--- config.mk ---
export PLATFORM = ihp-sg13g2
export DESIGN_NAME = spi_adc_responder
export DESIGN_NICKNAME = d
export VERILOG_FILES = /design/src/rtl/car_sim_pkg.sv /design/src/rtl/spi_pin_sync.sv /design/src/rtl/spi_adc_responder.sv
export SDC_FILE = /design/constraint.sdc
export NUM_CORES = 1
export LEC_CHECK = 0
export BUFFER_PORTS_ARGS = -buffer_cell sg13g2_buf_1
export CAP_MARGIN = 10
export CORE_MARGIN = 24
export CORE_UTILIZATION = 34
export DETAILED_ROUTE_END_ITERATION = 8
export MAX_ROUTING_LAYER = Metal4
export SLEW_MARGIN = 20
export SYNTH_ARGS = -nofsm -noshare
export SYNTH_HDL_FRONTEND = slang
export SYNTH_SLANG_ARGS = --single-unit
--- constraint.sdc ---
create_clock -name CLK -period 3.1 [get_ports CLK]
set_input_delay 0.465 -clock CLK [delete_from_list [all_inputs] [get_ports CLK]]
set_output_delay 0.465 -clock CLK [all_outputs]
set_load 0.01 [all_outputs]
--- src/rtl/car_sim_pkg.sv ---
// Shared definitions for the vehicle simulation blocks: SPI ADC responder
// state encoding, command/data widths and the channel codes the dashboard
// ADC master uses.
package car_sim_pkg;

    typedef enum logic [2:0] {
        IDLE,
        START,
        CMD,
        NULL,
        DATA,
        LSBF,
        DONE
    } spi_resp_state_t;

    localparam int ADC_CMD_BITS  = 3;
    localparam int ADC_DATA_BITS = 12;

    localparam logic [1:0] ADC_CH_ACCEL = 2'b10;
    localparam logic [1:0] ADC_CH_CDS   = 2'b11;

endpackage

--- src/rtl/spi_pin_sync.sv ---
// Brings the asynchronous SPI pins into the CLK domain: two-flop synchronizer
// per pin, then a registered edge detect on SCK and CS_n. Edge pulses appear
// three CLK after the pin changes; mosi_s is aligned with sck_rise.
module spi_pin_sync (
    input  logic CLK,
    input  logic global_safe_rst,
    input  logic spi_sck,
    input  logic spi_cs_n,
    input  logic spi_mosi,
    output logic sck_rise,
    output logic sck_fall,
    output logic cs_fall,
    output logic cs_rise,
    output logic mosi_s,
    output logic cs_n_s
);

    logic [2:0] w_pins;
    logic [2:0] w_sync;
    logic [1:0] r_prev;
    logic       r_sck_rise;
    logic       r_sck_fall;
    logic       r_cs_fall;
    logic       r_cs_rise;
    logic       r_mosi;

    assign w_pins = {spi_mosi, spi_cs_n, spi_sck};

    // Synchronizers reset low so a CS held low through reset never looks
    // like a falling edge afterwards.
    genvar gi;
    generate
        for (gi = 0; gi < 3; gi++) begin : g_sync
            logic r_s1;
            logic r_s2;
            // Two-flop synchronizer for one pin
            always_ff @(posedge CLK or posedge global_safe_rst) begin
                if (global_safe_rst) begin
                    r_s1 <= 1'b0;
                    r_s2 <= 1'b0;
                end else begin
                    r_s1 <= w_pins[gi];
                    r_s2 <= r_s1;
                end
            end
            assign w_sync[gi] = r_s2;
        end
    endgenerate

    // Registered edge detect for SCK/CS and MOSI aligned to the SCK edges
    always_ff @(posedge CLK or posedge global_safe_rst) begin
        if (global_safe_rst) begin
            r_prev     <= 2'b00;
            r_sck_rise <= 1'b0;
            r_sck_fall <= 1'b0;
            r_cs_fall  <= 1'b0;
            r_cs_rise  <= 1'b0;
            r_mosi     <= 1'b0;
        end else begin
            r_prev     <= w_sync[1:0];
            r_sck_rise <= w_sync[0] & ~r_prev[0];
            r_sck_fall <= ~w_sync[0] & r_prev[0];
            r_cs_rise  <= w_sync[1] & ~r_prev[1];
            r_cs_fall  <= ~w_sync[1] & r_prev[1];
            r_mosi     <= w_sync[2];
        end
    end

    assign sck_rise = r_sck_rise;
    assign sck_fall = r_sck_fall;
    assign cs_fall  = r_cs_fall;
    assign cs_rise  = r_cs_rise;
    assign mosi_s   = r_mosi;
    assign cs_n_s   = w_sync[1];

endmodule

--- src/rtl/spi_adc_responder.sv ---
// Emulates a two-channel MCP3202-style serial ADC: decodes the command
// frame from the oversampled SPI pins and shifts out the selected (or
// clamped differential) channel value, optionally followed by the
// LSB-first repeat.
module spi_adc_responder
    import car_sim_pkg::*;
#(
    parameter int DATA_BITS = ADC_DATA_BITS,
    parameter int CNT_W     = 16
) (
    input  logic                 CLK,
    input  logic                 global_safe_rst,
    input  logic                 spi_sck,
    input  logic                 spi_cs_n,
    input  logic                 spi_mosi,
    output logic                 spi_miso,
    output logic                 spi_miso_oe,
    input  logic [DATA_BITS-1:0] ch0_value,
    input  logic [DATA_BITS-1:0] ch1_value,
    output logic                 frame_done,
    output logic [1:0]           frame_ch,
    output logic                 frame_err,
    output logic [CNT_W-1:0]     frame_count
);

    localparam int IDX_W = (DATA_BITS > 1) ? $clog2(DATA_BITS) : 1;
    localparam logic [IDX_W-1:0] IDX_MAX = IDX_W'(DATA_BITS - 1);
    localparam logic [1:0] CMD_LAST = 2'(ADC_CMD_BITS - 1);

    logic w_sck_rise, w_sck_fall, w_cs_fall, w_cs_rise, w_mosi_s, w_cs_n_s;

    spi_pin_sync u_pin_sync (
        .CLK             (CLK),
        .global_safe_rst (global_safe_rst),
        .spi_sck         (spi_sck),
        .spi_cs_n        (spi_cs_n),
        .spi_mosi        (spi_mosi),
        .sck_rise        (w_sck_rise),
        .sck_fall        (w_sck_fall),
        .cs_fall         (w_cs_fall),
        .cs_rise         (w_cs_rise),
        .mosi_s          (w_mosi_s),
        .cs_n_s          (w_cs_n_s)
    );

    spi_resp_state_t       r_state, w_state_next;
    logic                  r_miso, w_miso_next;
    logic                  r_oe, w_oe_next;
    logic                  r_done, w_done_next;
    logic                  r_err, w_err_next;
    logic [1:0]            r_ch, w_ch_next;
    logic [CNT_W-1:0]      r_count, w_count_next;
    logic                  r_armed, w_armed_next;
    logic                  r_sgl, w_sgl_next;
    logic                  r_odd, w_odd_next;
    logic                  r_msbf, w_msbf_next;
    logic [1:0]            r_bit_cnt, w_bit_cnt_next;
    logic [IDX_W-1:0]      r_idx, w_idx_next;
    logic [DATA_BITS-1:0]  r_shift, w_shift_next;

    // Differences carry one extra bit; a set MSB is the borrow that clamps to 0
    logic [DATA_BITS:0]    w_diff_01, w_diff_10;
    logic [DATA_BITS-1:0]  w_result;
    logic [IDX_W-1:0]      w_idx_dn, w_idx_up;

    assign w_diff_10 = {1'b0, ch0_value} - {1'b0, ch1_value};
    assign w_diff_01 = {1'b0, ch1_value} - {1'b0, ch0_value};
    assign w_idx_dn  = r_idx - IDX_W'(1);
    assign w_idx_up  = r_idx + IDX_W'(1);

    // Conversion result for the SGL/ODD bits already received
    always_comb begin
        w_result = '0;
        case ({r_sgl, r_odd})
            ADC_CH_ACCEL: w_result = ch0_value;
            ADC_CH_CDS:   w_result = ch1_value;
            2'b00:        w_result = w_diff_10[DATA_BITS] ? '0 : w_diff_10[DATA_BITS-1:0];
            default:      w_result = w_diff_01[DATA_BITS] ? '0 : w_diff_01[DATA_BITS-1:0];
        endcase
    end

    // Next-state and output decode; a CS rise outranks any SCK edge
    always_comb begin
        w_state_next   = r_state;
        w_miso_next    = r_miso;
        w_oe_next      = r_oe;
        w_done_next    = 1'b0;
        w_err_next     = 1'b0;
        w_ch_next      = r_ch;
        w_count_next   = r_count;
        w_armed_next   = r_armed | w_cs_n_s;
        w_sgl_next     = r_sgl;
        w_odd_next     = r_odd;
        w_msbf_next    = r_msbf;
        w_bit_cnt_next = r_bit_cnt;
        w_idx_next     = r_idx;
        w_shift_next   = r_shift;

        if (r_state == IDLE) begin
            w_oe_next   = 1'b0;
            w_miso_next = 1'b0;
            if (w_cs_fall && r_armed) begin
                w_state_next = START;
                w_oe_next    = 1'b1;
            end
        end else if (w_cs_rise) begin
            w_err_next   = (r_state != DONE);
            w_state_next = IDLE;
            w_oe_next    = 1'b0;
            w_miso_next  = 1'b0;
        end else begin
            case (r_state)
                START: begin
                    if (w_sck_rise && w_mosi_s) begin
                        w_state_next   = CMD;
                        w_bit_cnt_next = 2'd0;
                    end
                end
                CMD: begin
                    if (w_sck_rise) begin
                        w_bit_cnt_next = r_bit_cnt + 2'd1;
                        if (r_bit_cnt == 2'd0) begin
                            w_sgl_next = w_mosi_s;
                        end else if (r_bit_cnt == 2'd1) begin
                            w_odd_next = w_mosi_s;
                        end else if (r_bit_cnt == CMD_LAST) begin
                            w_msbf_next    = w_mosi_s;
                            w_shift_next   = w_result;
                            w_bit_cnt_next = 2'd0;
                            w_state_next   = NULL;
                        end
                    end
                end
                NULL: begin
                    if (w_sck_fall) begin
                        if (r_bit_cnt == 2'd0) begin
                            w_miso_next    = 1'b0;
                            w_bit_cnt_next = 2'd1;
                        end else begin
                            w_miso_next  = r_shift[IDX_MAX];
                            w_idx_next   = IDX_MAX;
                            w_state_next = DATA;
                        end
                    end
                end
                DATA: begin
                    if (w_sck_fall && r_idx != '0) begin
                        w_idx_next  = w_idx_dn;
                        w_miso_next = r_shift[w_idx_dn];
                    end else if (w_sck_rise && r_idx == '0) begin
                        if (r_msbf) begin
                            w_state_next = DONE;
                            w_miso_next  = 1'b0;
                            w_done_next  = 1'b1;
                            w_ch_next    = {r_sgl, r_odd};
                            w_count_next = r_count + CNT_W'(1);
                        end else begin
                            w_state_next = LSBF;
                        end
                    end
                end
                LSBF: begin
                    if (w_sck_fall && r_idx != IDX_MAX) begin
                        w_idx_next  = w_idx_up;
                        w_miso_next = r_shift[w_idx_up];
                    end else if (w_sck_rise && r_idx == IDX_MAX) begin
                        w_state_next = DONE;
                        w_miso_next  = 1'b0;
                        w_done_next  = 1'b1;
                        w_ch_next    = {r_sgl, r_odd};
                        w_count_next = r_count + CNT_W'(1);
                    end
                end
                DONE: begin
                    w_miso_next = 1'b0;
                end
                default: begin
                    w_state_next = IDLE;
                end
            endcase
        end
    end

    // State and output registers
    always_ff @(posedge CLK or posedge global_safe_rst) begin
        if (global_safe_rst) begin
            r_state   <= IDLE;
            r_miso    <= 1'b0;
            r_oe      <= 1'b0;
            r_done    <= 1'b0;
            r_err     <= 1'b0;
            r_ch      <= 2'b00;
            r_count   <= '0;
            r_armed   <= 1'b0;
            r_sgl     <= 1'b0;
            r_odd     <= 1'b0;
            r_msbf    <= 1'b0;
            r_bit_cnt <= 2'd0;
            r_idx     <= '0;
            r_shift   <= '0;
        end else begin
            r_state   <= w_state_next;
            r_miso    <= w_miso_next;
            r_oe      <= w_oe_next;
            r_done    <= w_done_next;
            r_err     <= w_err_next;
            r_ch      <= w_ch_next;
            r_count   <= w_count_next;
            r_armed   <= w_armed_next;
            r_sgl     <= w_sgl_next;
            r_odd     <= w_odd_next;
            r_msbf    <= w_msbf_next;
            r_bit_cnt <= w_bit_cnt_next;
            r_idx     <= w_idx_next;
            r_shift   <= w_shift_next;
        end
    end

    assign spi_miso    = r_miso;
    assign spi_miso_oe = r_oe;
    assign frame_done  = r_done;
    assign frame_err   = r_err;
    assign frame_ch    = r_ch;
    assign frame_count = r_count;

endmodule

# Word-level counts from Yosys, hierarchy flattened
# Cells that the tools add are included.
[classes]
add_sub_neg = 6
order_cmp = 2
eq_ne = 41
n_mux = 71
bitwise = 13
reduce_logical = 24
[op_table]
columns = ["operator", "n"]
rows = [
  ["$mux W16", 5],
  ["$mux W3", 14],
  ["$ne A4 B3 Y1 const B", 9],
  ["$pmux W12 S3", 1],
  ["$pmux W16 S2", 1],
  ["$mux W2", 13],
  ["$sub A12 B12 Y13", 2],
  ["$mux W12", 2],
  ["$mux W1", 23],
  ["$reduce_and A7 Y1", 3],
  ["$ne A2 B2 Y1 const B", 10],
  ["$pmux W3 S6", 1],
  ["$add A16 B1 Y16 const B", 1],
  ["$mux W4", 4],
  ["$ne A5 B4 Y1 const B", 3],
  ["$reduce_and A13 Y1", 1],
  ["$pmux W4 S3", 1],
  ["$lt A4 B5 Y1 const B", 2],
  ["$reduce_and A5 Y1", 2],
  ["$eq A3 B3 Y1 const B", 3],
  ["$bmux W1 S4", 2],
  ["$ne A4 B2 Y1 const B", 2],
  ["$not A1 Y1", 8],
  ["$reduce_and A8 Y1", 1],
  ["other kinds (27)", 43],
]
[word_totals]
register_bits = 60
inputBits = 29

# Depth between registers and ports, before layout
# Gate-level depths: netlist of run 1.
[logic_depth]
ltp_word = 8
ltp_mapped = 14

# Modules after synthesis
# Synthesis of run 1 repeated with hierarchy kept, for this count alone.
[unflattened]
hier_cells = 542
hier_area_um2 = 7817.6
[by_module_without_submodules]
columns = ["module", "instances", "cells_each", "area_per_inst_um2"]
rows = [
  ["spi_adc_responder", 1, 524, 7139.0],
  ["spi_pin_sync", 1, 18, 678.6],
]

# Least setup slack after synthesis of run 1
# OpenSTA, ideal clock, no wires.
[synth_timing]
path_kind = "input to register"
from = "in ch1_value[5]"
to = "reg r_shift[10]"
setup_ns = 0.138
arrival_ns = 1.987
t_required_ns = 2.962
path_slack_ns = 0.975
cell_stages = 13
n_path_buf = 4
cell_sequence = "buf_2 > nand2b_1 > buf_2 > nand4_1 > nor3_1 > or2_1 > buf_2 > a221oi_1 > buf_1 > nor4_1 > or3_1 > mux2_1 > a221oi_1"
[synth_between]
elab_chain_len = 3
elab_cells_between_ends = 5
cone_classes = "2 x add/sub; 3 x mux"
[synth_rtl]
columns = ["item", "line", "source"]
rows = [
  ["start, declared", "spi_adc_responder.sv:19", "input logic [DATA_BITS-1:0] ch1_value,"],
  ["$sub A12 B12 Y13 (on tied branches)", "spi_adc_responder.sv:67, spi_adc_responder.sv:66", ""],
  ["$mux W12 (on tied branches)", "spi_adc_responder.sv:78, spi_adc_responder.sv:77", ""],
  ["$pmux W12 S3 (*)", "spi_adc_responder.sv:74", "case ({r_sgl, r_odd})"],
  ["end signal, assigned", "spi_adc_responder.sv:215", "r_shift <= w_shift_next;"],
  ["end, declared", "spi_adc_responder.sv:59", "logic [DATA_BITS-1:0] r_shift, w_shift_next;"],
]
# Mark *: on every way between the ends. The rest lies on a longest branch, timed or not.
# A chain may end at the register's enable or synchronous reset.

# Worst setup path after layout of run 1
[layout_timing]
from = "in ch1_value[0]"
to = "reg r_shift[3]"
# Same word-level chain as after synthesis.

==> flow_summary_export.csv, run 1 <==
group,metric,value,unit
outcome,run_status,"complete, but fails checks",
outcome,violations,"fanout limit",
power_and_ir_drop,p_per_area,356.1,nW/um^2
place,place.gp.congestion,0.5979,
clocking,h-tree-depth,4,
routing,wl_metal4,329,um
yosys,yosysTopAreaCellShare,36.56,%
flow_run,cap_violations,0,
sta,layout_setup_ws,0.7664,ns
sta,fin_crit,2.334,ns
yosys,ys_seq_area_share,36.56,%
floorplanning,die_h,201.8,um
yosys,synth_top_area_cell,"dfrbpq_1",
cells_and_area,drive_gt1_share,3.651,%
clocking,cts_setup_buffers,0,
worst_setup_path,cp-start-kind,"input port",
routing,dr_wl_metal3,6.631,mm
yosys,ys_warn_count,1,
worst_setup_path,crit_path_max_fanout,6,
yosys,avgSynthCellArea,14.16,um^2
sta,setup_tns,0,ns
floorplanning,design.die.area,40720,um^2
power_and_ir_drop,ir_drop,4425,uV
min_path,min_delay_worst_endpoint,"u_pin_sync.g_sync[2].r_s2",
clocking,hold_buffers,0,
floorplanning,start_util,34.63,%
clocking,insertion_delay,0.29,ns
place,io_buffers,50,
sta,clock.fmax,0.4285,GHz
power_and_ir_drop,power.total,0.003225,W
sta,skew,0.001949,ns
sta,finalHoldViolations,0,
clocking,clock_path_buffers,2,
floorplanning,core,23220,um^2
place,dp_slack,0.5277,ns
place,placed_area,8285,um^2
worst_setup_path,worstSetupPathType,"input port to flop",
routing,wl_per_cell,25.26,um
yosys,syn_area,8041,um^2
cells_and_area,num_antenna_cells,0,
min_path,min_path_type,"flop to flop",
grt,overflow,0,
routing,wirelength,15.91,mm
routing,drc,0,
clocking,clockRootBuffer,"buf_8",
yosys,synth_seq_cells,60,
sta,drv_fanout,1,
grt,grt_pass1_wl,26.60,mm
clocking,cts_made_buffers,17,
worst_setup_path,r2r_slack,0.91,ns
worst_setup_path,reg2regPathDepth,9,
grt,track_usage,7.344,%
routing,wl_metal2,8.951,mm
clocking,clk_pin_slew,0.03,ns
yosys,netlist_instances,568,
sta,rsz0062_at_grt,"no",
sta,relSlewSlack,81.70,%
sta,worst_pin_slew,0.4588,ns
floorplanning,taps,0,
worst_setup_path,required,3.27,ns
worst_setup_path,cp-end-kind,"flop",
min_path,min-delay-start,"u_pin_sync.g_sync[2].r_s1",
clocking,cts_sinks,60,
min_path,min_path_cells,0,
grt,grt_start_max_net_pins,17,
routing,vias_per_cell,6.656,
yosys,synth_nets,597,
grt,antenna_found_initial,0,
cells_and_area,area_delta_synth_final,12.61,%
worst_setup_path,r2r-start,"r_state[0]",
clocking,cts_tree,"built",
clocking,post_cts_resized,0,
routing,firstDrtPassIters,4,
place,hpwl,12.37,mm
floorplanning,rows,40,
cells_and_area,nets,657,
worst_setup_path,timing.rr.end,"frame_count[15]",
routing,vias,4193,
sta,setup_viol,0,
yosys,yosysUniqueCellTypes,36,
yosys,synthTopCellsByArea,"dfrbpq_1 (37%), o21ai_1 (6.0%), nand2_1 (5.1%)",
power_and_ir_drop,leakage,929.2,nW
floorplanning,dieWidth,201.8,um
worst_setup_path,critPathArrivalTime,2.50,ns
grt,grt_pass1_vias,4330,
sta,maxSlewViolCount,0,
floorplanning,io_pins,51,
sta,fin_crit_sh,75.28,%
routing,postRouteAntennaNets,0,
cells_and_area,final_area,9056,um^2
routing,drt-initial-drc-count,193,
## cell families (layout without fill, tap and decap cells)
family | after synthesis | count (layout) | synth area share (%)
compound gates | 133 | 133 | 17.48
simple gates | 246 | 246 | 27.89
xor+xnor | 34 | 34 | 6.138
buf+inv | 79 | 141 | 7.085
flops | 60 | 60 | 36.56
mux | 16 | 16 | 4.851
## cells in the final DEF, fill, tap and decap left out, types with 13 or more instances in the layout
cell      instances
buf_1            88
dfrbpq_1         60
nand2_1          57
o21ai_1          53
inv_1            36
a21oi_1          29
nor2_1           28
nand2b_1         27
a221oi_1         24
nor2b_1          23
nor3_1           20
and2_1           19
nand3_1          17
xor2_1           17
xnor2_1          17
a22oi_1          17
buf_16           16
nand4_1          13
## metrics by stage
step,hold slack [ns],util [%],std cells
2_1_floorplan,0.1836,-,568
3_3_place_gp,0.1848,35.67,609
3_5_place_dp,0.1842,35.67,609
4_1_cts,0.1966,38.99,630
5_1_grt,0.1998,38.99,630
6_report,0.1949,38.99,630
## synth_stat cells, drive strengths merged
master / count
nor4: 7
or4: 4
a221oi: 24
nor2: 28
and2: 19
xor2: 17
nand2: 58
or3: 8
nand3b: 7
dfrbpq: 60
nand4: 13
buf: 47
nor3: 21
mux2: 11
and3: 1
nand2b: 28
nor2b: 23
and4: 4
xnor2: 17
or2: 8
a21o: 9
nand3: 17
inv: 32
mux4: 5
a21oi: 30
o21ai: 53
a22oi: 17
## worst max-delay path: stages
cell	delay, ns
buf_1	0.09
nand2b_2	0.15
a221oi_1	0.31
nor3_1	0.10
or4_1	0.24
a221oi_1	0.35
nand3b_1	0.22
nand2_1	0.17
buf_1	0.16
a221oi_1	0.17
o21ai_1	0.08
## final cells by class
| cell class | instances | area, um^2 |
|---|---|---|
| Sequential cell | 60 | 2939 |
| Fill cell | 1491 | 14170 |
| Clock inverter | 4 | 21.77 |
| Timing Repair Buffer | 88 | 638.7 |
| Multi-Input combinational cell | 429 | 4532 |
| Inverter | 32 | 174.2 |
| Clock buffer | 17 | 749.3 |
## worst max-delay path by stage
stage,from,endpoint,slack (ns),depth (start not counted)
after floorplan,ch1_value[5],r_shift[10],0.97,13
after global placement,ch1_value[0],r_shift[3],0.63,11
after detailed placement,ch1_value[0],r_shift[3],0.53,11
after CTS,ch1_value[0],r_shift[3],0.83,11
after global routing,ch1_value[0],r_shift[2],0.64,11
final,ch1_value[0],r_shift[3],0.77,11
## registers in the layout (all words and copies together), names as in the netlist, 2 cells and up
register                count
frame_ch                    2
frame_count                16
r_bit_cnt                   2
r_idx                       4
r_shift                    12
r_state                     3
u_pin_sync.g_sync.r_s1      3
u_pin_sync.g_sync.r_s2      2
u_pin_sync.r_prev           2
## layer usage
layer	vias up	global-route usage (%)	part of all wire [%]
Metal1	2164	-	-
Metal2	1941	13.98	56
Metal3	88	7.901	42
Metal4	0	0	2.1
Metal5	-	-	0
## power breakdown
| group | switching, W | internal (W) | total [W] |
|---|---|---|---|
| Sequential | 0.000101 | 0.00123 | 0.00133 |
| Combinational | 0.000470 | 0.000365 | 0.000836 |
| Clock | 0.000283 | 0.000774 | 0.00106 |
Note: power is estimated with default switching activity, not from simulation.
==> run 2: changes to the inputs <==
Settings changed: ABC_AREA set to 1.
Clock period 3.1 ns to 2.2 ns, I/O delays scaled along.
==> flow_summary_export.csv, run 2 <==
group,metric,value,unit
floorplanning,die_h,194.0,um
sta,relSlewSlack,85.03,%
clocking,cts_made_buffers,17,
sta,finalHoldViolations,0,
routing,vias_per_cell,5.816,
clocking,h-tree-depth,4,
clocking,cts_tree,"built",
floorplanning,start_util,35.53,%
sta,fin_crit,1.820,ns
worst_setup_path,r2r-start,"r_idx[0]",
sta,fin_crit_sh,82.72,%
sta,maxSlewViolCount,0,
min_path,min_delay_worst_endpoint,"u_pin_sync.g_sync[2].r_s1",
yosys,synth-compound-area-share,14.18,%
place,io_buffers,50,
yosys,synth_nets,593,
sta,rsz0062_at_grt,"no",
worst_setup_path,reg2regPathDepth,10,
floorplanning,core,20410,um^2
sta,clock.fmax,0.5495,GHz
yosys,synth_flop_cell,"dfrbpq_1",
min_path,min_path_cells,1,
cells_and_area,num_antenna_cells,0,
outcome,violations,"fanout limit",
clocking,hold_buffers,0,
grt,busiest_layer,"Metal2",
yosys,synth-simple-area-share,29.36,%
cells_and_area,largest_register_ffs,16,
sta,drv_fanout,1,
yosys,synth_xor_xnor_area_share,6.607,%
worst_setup_path,critPathArrivalTime,1.99,ns
worst_setup_path,worstSetupPathType,"flop to flop",
sta,skew,0.009510,ns
worst_setup_path,crit_path_top_delay_cell,"dfrbpq_1",
yosys,synth_commonest_cells,"nand2_1 (99), inv_1 (90), nor2_1 (69), dfrbpq_1 (60), a21oi_1 (41)",
routing,wirelength,13.88,mm
clocking,clock_path_buffers,2,
cells_and_area,drive_gt1_share,5.736,%
outcome,run_status,"complete, but fails checks",
cells_and_area,n_fill_cell,1316,
cells_and_area,nets,672,
place,dp_slack,0.2748,ns
grt,track_usage,7.257,%
cells_and_area,area_delta_synth_final,15.94,%
floorplanning,io_pins,51,
grt,use_metal4,0,%
routing,firstDrtPassIters,4,
yosys,ys_seq_area_share,40.54,%
clocking,insertion_delay,0.29,ns
grt,antenna_found_initial,0,
clocking,cts_setup_buffers,0,
floorplanning,taps,0,
sta,fin_hold_ws,0.1192,ns
clocking,cts_sinks,60,
yosys,ys_warn_count,1,
yosys,synth_comb_area_leader,"simple AND/OR/NAND/NOR gates",
worst_setup_path,crit_start,"r_idx[0]",
yosys,synth_top_area_cell,"dfrbpq_1",
routing,wl_per_cell,21.53,um
cells_and_area,seq_area,2939,um^2
worst_setup_path,crit_path_max_fanout,8,
worst_setup_path,r2r_slack,0.38,ns
yosys,synthMostInstantiatedCell,"nand2_1",
cells_and_area,layout_commonest_cell,"nand2_1",
yosys,syn_area,7250,um^2
grt,overflow,0,
clocking,post_cts_resized,0,
worst_setup_path,slowest_delay,0.25,ns
clocking,clockRootBuffer,"buf_8",
grt,metal3_usage,8.130,%
worst_setup_path,required,2.37,ns
routing,postRouteAntennaNets,0,
flow_run,cap_violations,0,
floorplanning,rows,37,
place,place.gp.congestion,0.5988,
yosys,synth.area.mux_share,0.5006,%
sta,worst_pin_slew,0.3753,ns
routing,drt-initial-drc-count,167,
yosys,synthTopCellsByArea,"dfrbpq_1 (41%), nand2_1 (9.9%), nor2_1 (6.9%)",
worst_setup_path,cp-end-kind,"flop",
min_path,min-delay-start,"spi_mosi",
cells_and_area,multiInputGateArea,3672,um^2
sta,setup_tns,0,ns
floorplanning,dieWidth,194.0,um
grt,grt_pass1_vias,3883,
worst_setup_path,timing.rr.end,"frame_count[15]",
worst_setup_path,crit_chain,"nand2_1 -> nor3_2 -> a21oi_1 -> nor3_1 -> nand2_2 -> nor3_2 -> nand3_1 -> nor2b_2 -> nand3_1 -> xnor2_1",
worst_setup_path,cp-start-kind,"flop",
grt,grt_start_max_net_pins,17,
grt,use_metal2,13.40,%
floorplanning,design.die.area,37650,um^2
grt,grt_pass1_wl,23.01,mm
clocking,clk_pin_slew,0.03,ns
routing,vias,3751,
yosys,netlist_instances,564,
power_and_ir_drop,ir_drop,21880,uV
power_and_ir_drop,leakage,788.7,nW
routing,drc,0,
sta,setup_viol,0,
yosys,avgSynthCellArea,12.86,um^2
min_path,min_path_type,"input port to flop",
cells_and_area,layout_common_cells,"nand2_1 (99), inv_1 (94), buf_1 (71)",
yosys,synth_seq_cells,60,
yosys,yosysTopAreaCellShare,40.54,%
sta,layout_setup_ws,0.3803,ns
place,hpwl,11.52,mm
power_and_ir_drop,p_per_area,559.3,nW/um^2
yosys,yosysUniqueCellTypes,31,
run 2: worst max path at each step:
stage / to / depth (start not counted) / slack [ns]
3_3_place_gp: r_shift[1] / 18 / 0.35
6_report: frame_count[15] / 10 / 0.38
4_1_cts: frame_count[15] / 10 / 0.39
5_1_grt: frame_count[15] / 10 / 0.17
2_1_floorplan: frame_ch[0] / 1 / 0.61
3_5_place_dp: r_shift[1] / 17 / 0.27
run 2: cell type report:
cell class | instances | area share [%]
clock buffer | 17 | 8.914
clock inverter | 4 | 0.2590
timing repair buffer | 71 | 6.130
inverter | 92 | 6.044
sequential | 60 | 34.97
multi-input combinational | 401 | 43.69
run 2: worst max-delay path, delay by kind of cell (launching register included):
kind	cells	cell delay, ns
DFF	1	0.25
xor gates and xnor gates	1	0.12
and+or+nand+nor	8	1.21
AOI/OAI and AO/OA	1	0.14
run 2: cell families (layout without fill, tap and decap cells):
kind of cell	Yosys count	after routing
AO/OA/AOI/OAI	106	106
XOR/XNOR	33	33
multiplexers	2	2
flip-flops	60	60
AND/OR/NAND/NOR	260	260
buffers and inverters	103	184
run 2: power by group:
group / total, W / switching (W) / internal, W
logic: 0.00126 / 0.000798 / 0.000466
clock network: 0.00149 / 0.000395 / 0.00109
registers: 0.00195 / 0.000134 / 0.00182
run 2: stage by stage:
| stage | total power, W | cells | cell area [um^2] | utilization, % |
|---|---|---|---|---|
| floorplan | 0.002921 | 564 | 7250 | - |
| global placement | 0.003192 | 624 | 7635 | 37.41 |
| detailed placement | 0.003218 | 624 | 7635 | 37.41 |
| CTS | 0.004726 | 645 | 8406 | 41.19 |
| global route | 0.004962 | 645 | 8406 | 41.19 |
| finish | 0.004701 | 645 | 8406 | 41.19 |
run 2: layer usage:
metal	part of all wire [%]	wire [um]
Metal2	55	7609
Metal5	0	0
Metal4	2.1	289
Metal3	43	5984
==> run 3: changes to the inputs <==
Clock period 2.2 ns to 1.5 ns, I/O delays scaled along.
==> flow_summary_export.csv, run 3 (same netlist as run 2, synthesis figures left out) <==
group,metric,value,unit
worst_setup_path,timing.rr.end,"r_state[2]",
routing,wl_per_cell,20.60,um
floorplanning,taps,0,
floorplanning,die_h,194.0,um
sta,setup_viol,0,
cells_and_area,area_delta_synth_final,26.15,%
min_path,min_path_type,"flop to flop",
sta,maxSlewViolCount,0,
worst_setup_path,r2r-start,"r_state[2]",
clocking,clock_path_buffers,2,
power_and_ir_drop,ir_drop,11220,uV
power_and_ir_drop,p_int,0.005097,W
worst_setup_path,crit_chain,"inv_4 -> nor2_1 -> inv_2 -> nor2_2 -> inv_1 -> a21oi_1 -> buf_1 -> nor4_1 -> o21ai_1 -> buf_2 -> nor2_1 -> a21oi_1",
worst_setup_path,reg2regPathDepth,12,
cells_and_area,num_antenna_cells,0,
sta,fin_hold_ws,0.1914,ns
cells_and_area,layout_common_cells,"buf_1 (141), nand2_1 (98), inv_1 (94)",
cells_and_area,largest_register_ffs,16,
power_and_ir_drop,swShare,28.37,%
clocking,h-tree-depth,4,
clocking,clk_pin_slew,0.03,ns
place,placed_area,8250,um^2
clocking,insertion_delay,0.29,ns
floorplanning,core,20410,um^2
grt,grt_pass1_vias,4257,
grt,antenna_found_initial,0,
clocking,cts_tree,"built",
routing,postRouteAntennaNets,0,
worst_setup_path,cp-end-kind,"flop",
worst_setup_path,worstSetupPathType,"flop to flop",
worst_setup_path,crit_path_max_fanout,5,
clocking,cts_sinks,60,
cells_and_area,drive_gt1_share,7.534,%
grt,grt_start_max_net_pins,17,
routing,dr_wl_metal3,6.394,mm
routing,vias_per_cell,5.492,
power_and_ir_drop,p_sw,0.002019,W
floorplanning,dieWidth,194.0,um
outcome,run_status,"complete, but fails checks",
grt,grt_pass1_wl,24.86,mm
clocking,cts_made_buffers,17,
floorplanning,io_pins,51,
grt,metal3_usage,8.951,%
grt,track_usage,7.917,%
grt,busiest_layer,"Metal2",
worst_setup_path,slowest_delay,0.20,ns
sta,fin_crit,1.426,ns
floorplanning,rows,37,
routing,wl_metal4,263,um
sta,fin_crit_sh,95.09,%
floorplanning,design.die.area,37650,um^2
grt,overflow,0,
cells_and_area,nets,757,
power_and_ir_drop,comb_power_share,29.5,%
power_and_ir_drop,p_per_area,778.0,nW/um^2
routing,vias,4009,
sta,worst_pin_slew,0.3361,ns
place,io_buffers,50,
power_and_ir_drop,power.total,0.007116,W
floorplanning,start_util,35.53,%
worst_setup_path,cp-start-kind,"flop",
power_and_ir_drop,clockPowerShare,30.7,%
cells_and_area,layout_commonest_cell,"buf_1",
routing,wirelength,15.04,mm
routing,wl_metal2,8.380,mm
cells_and_area,final_area,9146,um^2
place,hpwl,12.23,mm
worst_setup_path,crit_start,"r_state[2]",
sta,rsz0062_at_grt,"yes",
place,place.gp.congestion,0.5900,
worst_setup_path,required,1.67,ns
sta,skew,0.007906,ns
routing,drc,0,
power_and_ir_drop,p_seq_share,39.9,%
grt,use_metal2,14.51,%
sta,relSlewSlack,86.60,%
flow_run,cap_violations,0,
worst_setup_path,r2r_slack,0.07,ns
routing,drt-initial-drc-count,151,
worst_setup_path,crit_end,"r_state[2]",
clocking,clockRootBuffer,"buf_8",
grt,use_metal4,0,%
routing,firstDrtPassIters,4,
sta,clock.fmax,0.7011,GHz
power_and_ir_drop,leakage,747.5,nW
worst_setup_path,critPathArrivalTime,1.59,ns
outcome,violations,"fanout limit",
worst_setup_path,crit_path_top_delay_cell,"dfrbpq_1",
sta,drv_fanout,1,
sta,finalHoldViolations,0,
-- run 3: cell type report --
type,instances,area (um^2)
Clock buffer,17,749.3
Sequential cell,60,2945
Inverter,92,508.0
Clock inverter,4,21.77
Timing Repair Buffer,156,1236
Multi-Input combinational cell,401,3687
Fill cell,1295,11260
-- run 3: critical path: cells and delay by family, from the launching register on --
kind                   cells  cell delay, ns
AO/OA/AOI/OAI              3            0.35
buffers and inverters      5            0.44
flip-flops                 1            0.20
AND/OR/NAND/NOR            4            0.31
-- run 3: layer usage --
| metal | part of all wire, % | vias up |
|---|---|---|
| Metal3 | 43 | 72 |
| Metal4 | 1.7 | 0 |
| Metal2 | 56 | 1752 |
| Metal5 | 0 | - |
| Metal1 | - | 2185 |
-- run 3: repair_timing --
| item | CTS | global route |
|---|---|---|
| gates resized for setup | 1 | 7 |
| pin swaps | 5 | 9 |
| hold buffers | 2 | 1 |
| hold endpoints to repair | 2 | 1 |
| setup buffers | 3 | 4 |
| endpoints found under the setup margin | 2 | 15 |
| gates cloned | 0 | 0 |
-- run 3: how the worst min path moves through the flow --
stage | startpoint | to | slack, ns | cells past startpoint
6_report | u_pin_sync.g_sync[2].r_s1 | u_pin_sync.g_sync[2].r_s2 | 0.19 | 0
3_3_place_gp | u_pin_sync.g_sync[2].r_s1 | u_pin_sync.g_sync[2].r_s2 | 0.18 | 0
3_5_place_dp | u_pin_sync.g_sync[2].r_s1 | u_pin_sync.g_sync[2].r_s2 | 0.18 | 0
4_1_cts | spi_mosi | u_pin_sync.g_sync[2].r_s1 | 0.0002 | 1
2_1_floorplan | u_pin_sync.g_sync[1].r_s1 | u_pin_sync.cs_n_s | 0.18 | 0
5_1_grt | u_pin_sync.g_sync[1].r_s1 | u_pin_sync.cs_n_s | 0.20 | 0
-- run 3: power by group through the flow --
stage                     Clock (W)  Combinational (W)  Sequential (W)
after floorplan                   0            0.00145         0.00284
after global placement            0            0.00200         0.00284
after detailed placement          0            0.00204         0.00285
after CTS                   0.00222            0.00208         0.00284
after global routing        0.00229            0.00235         0.00287
final                       0.00218            0.00210         0.00284
-- run 3: metrics by stage --
step	utilization, %	cells	TNS, ns	setup slack, ns
after floorplan	-	564	0	0.01451
after global placement	40.43	699	-0.1314	-0.1008
after detailed placement	40.43	699	-0.2847	-0.1256
after CTS	44.51	725	0	0.01018
after global routing	44.82	730	-0.4132	-0.08276
final	44.82	730	0	0.07371
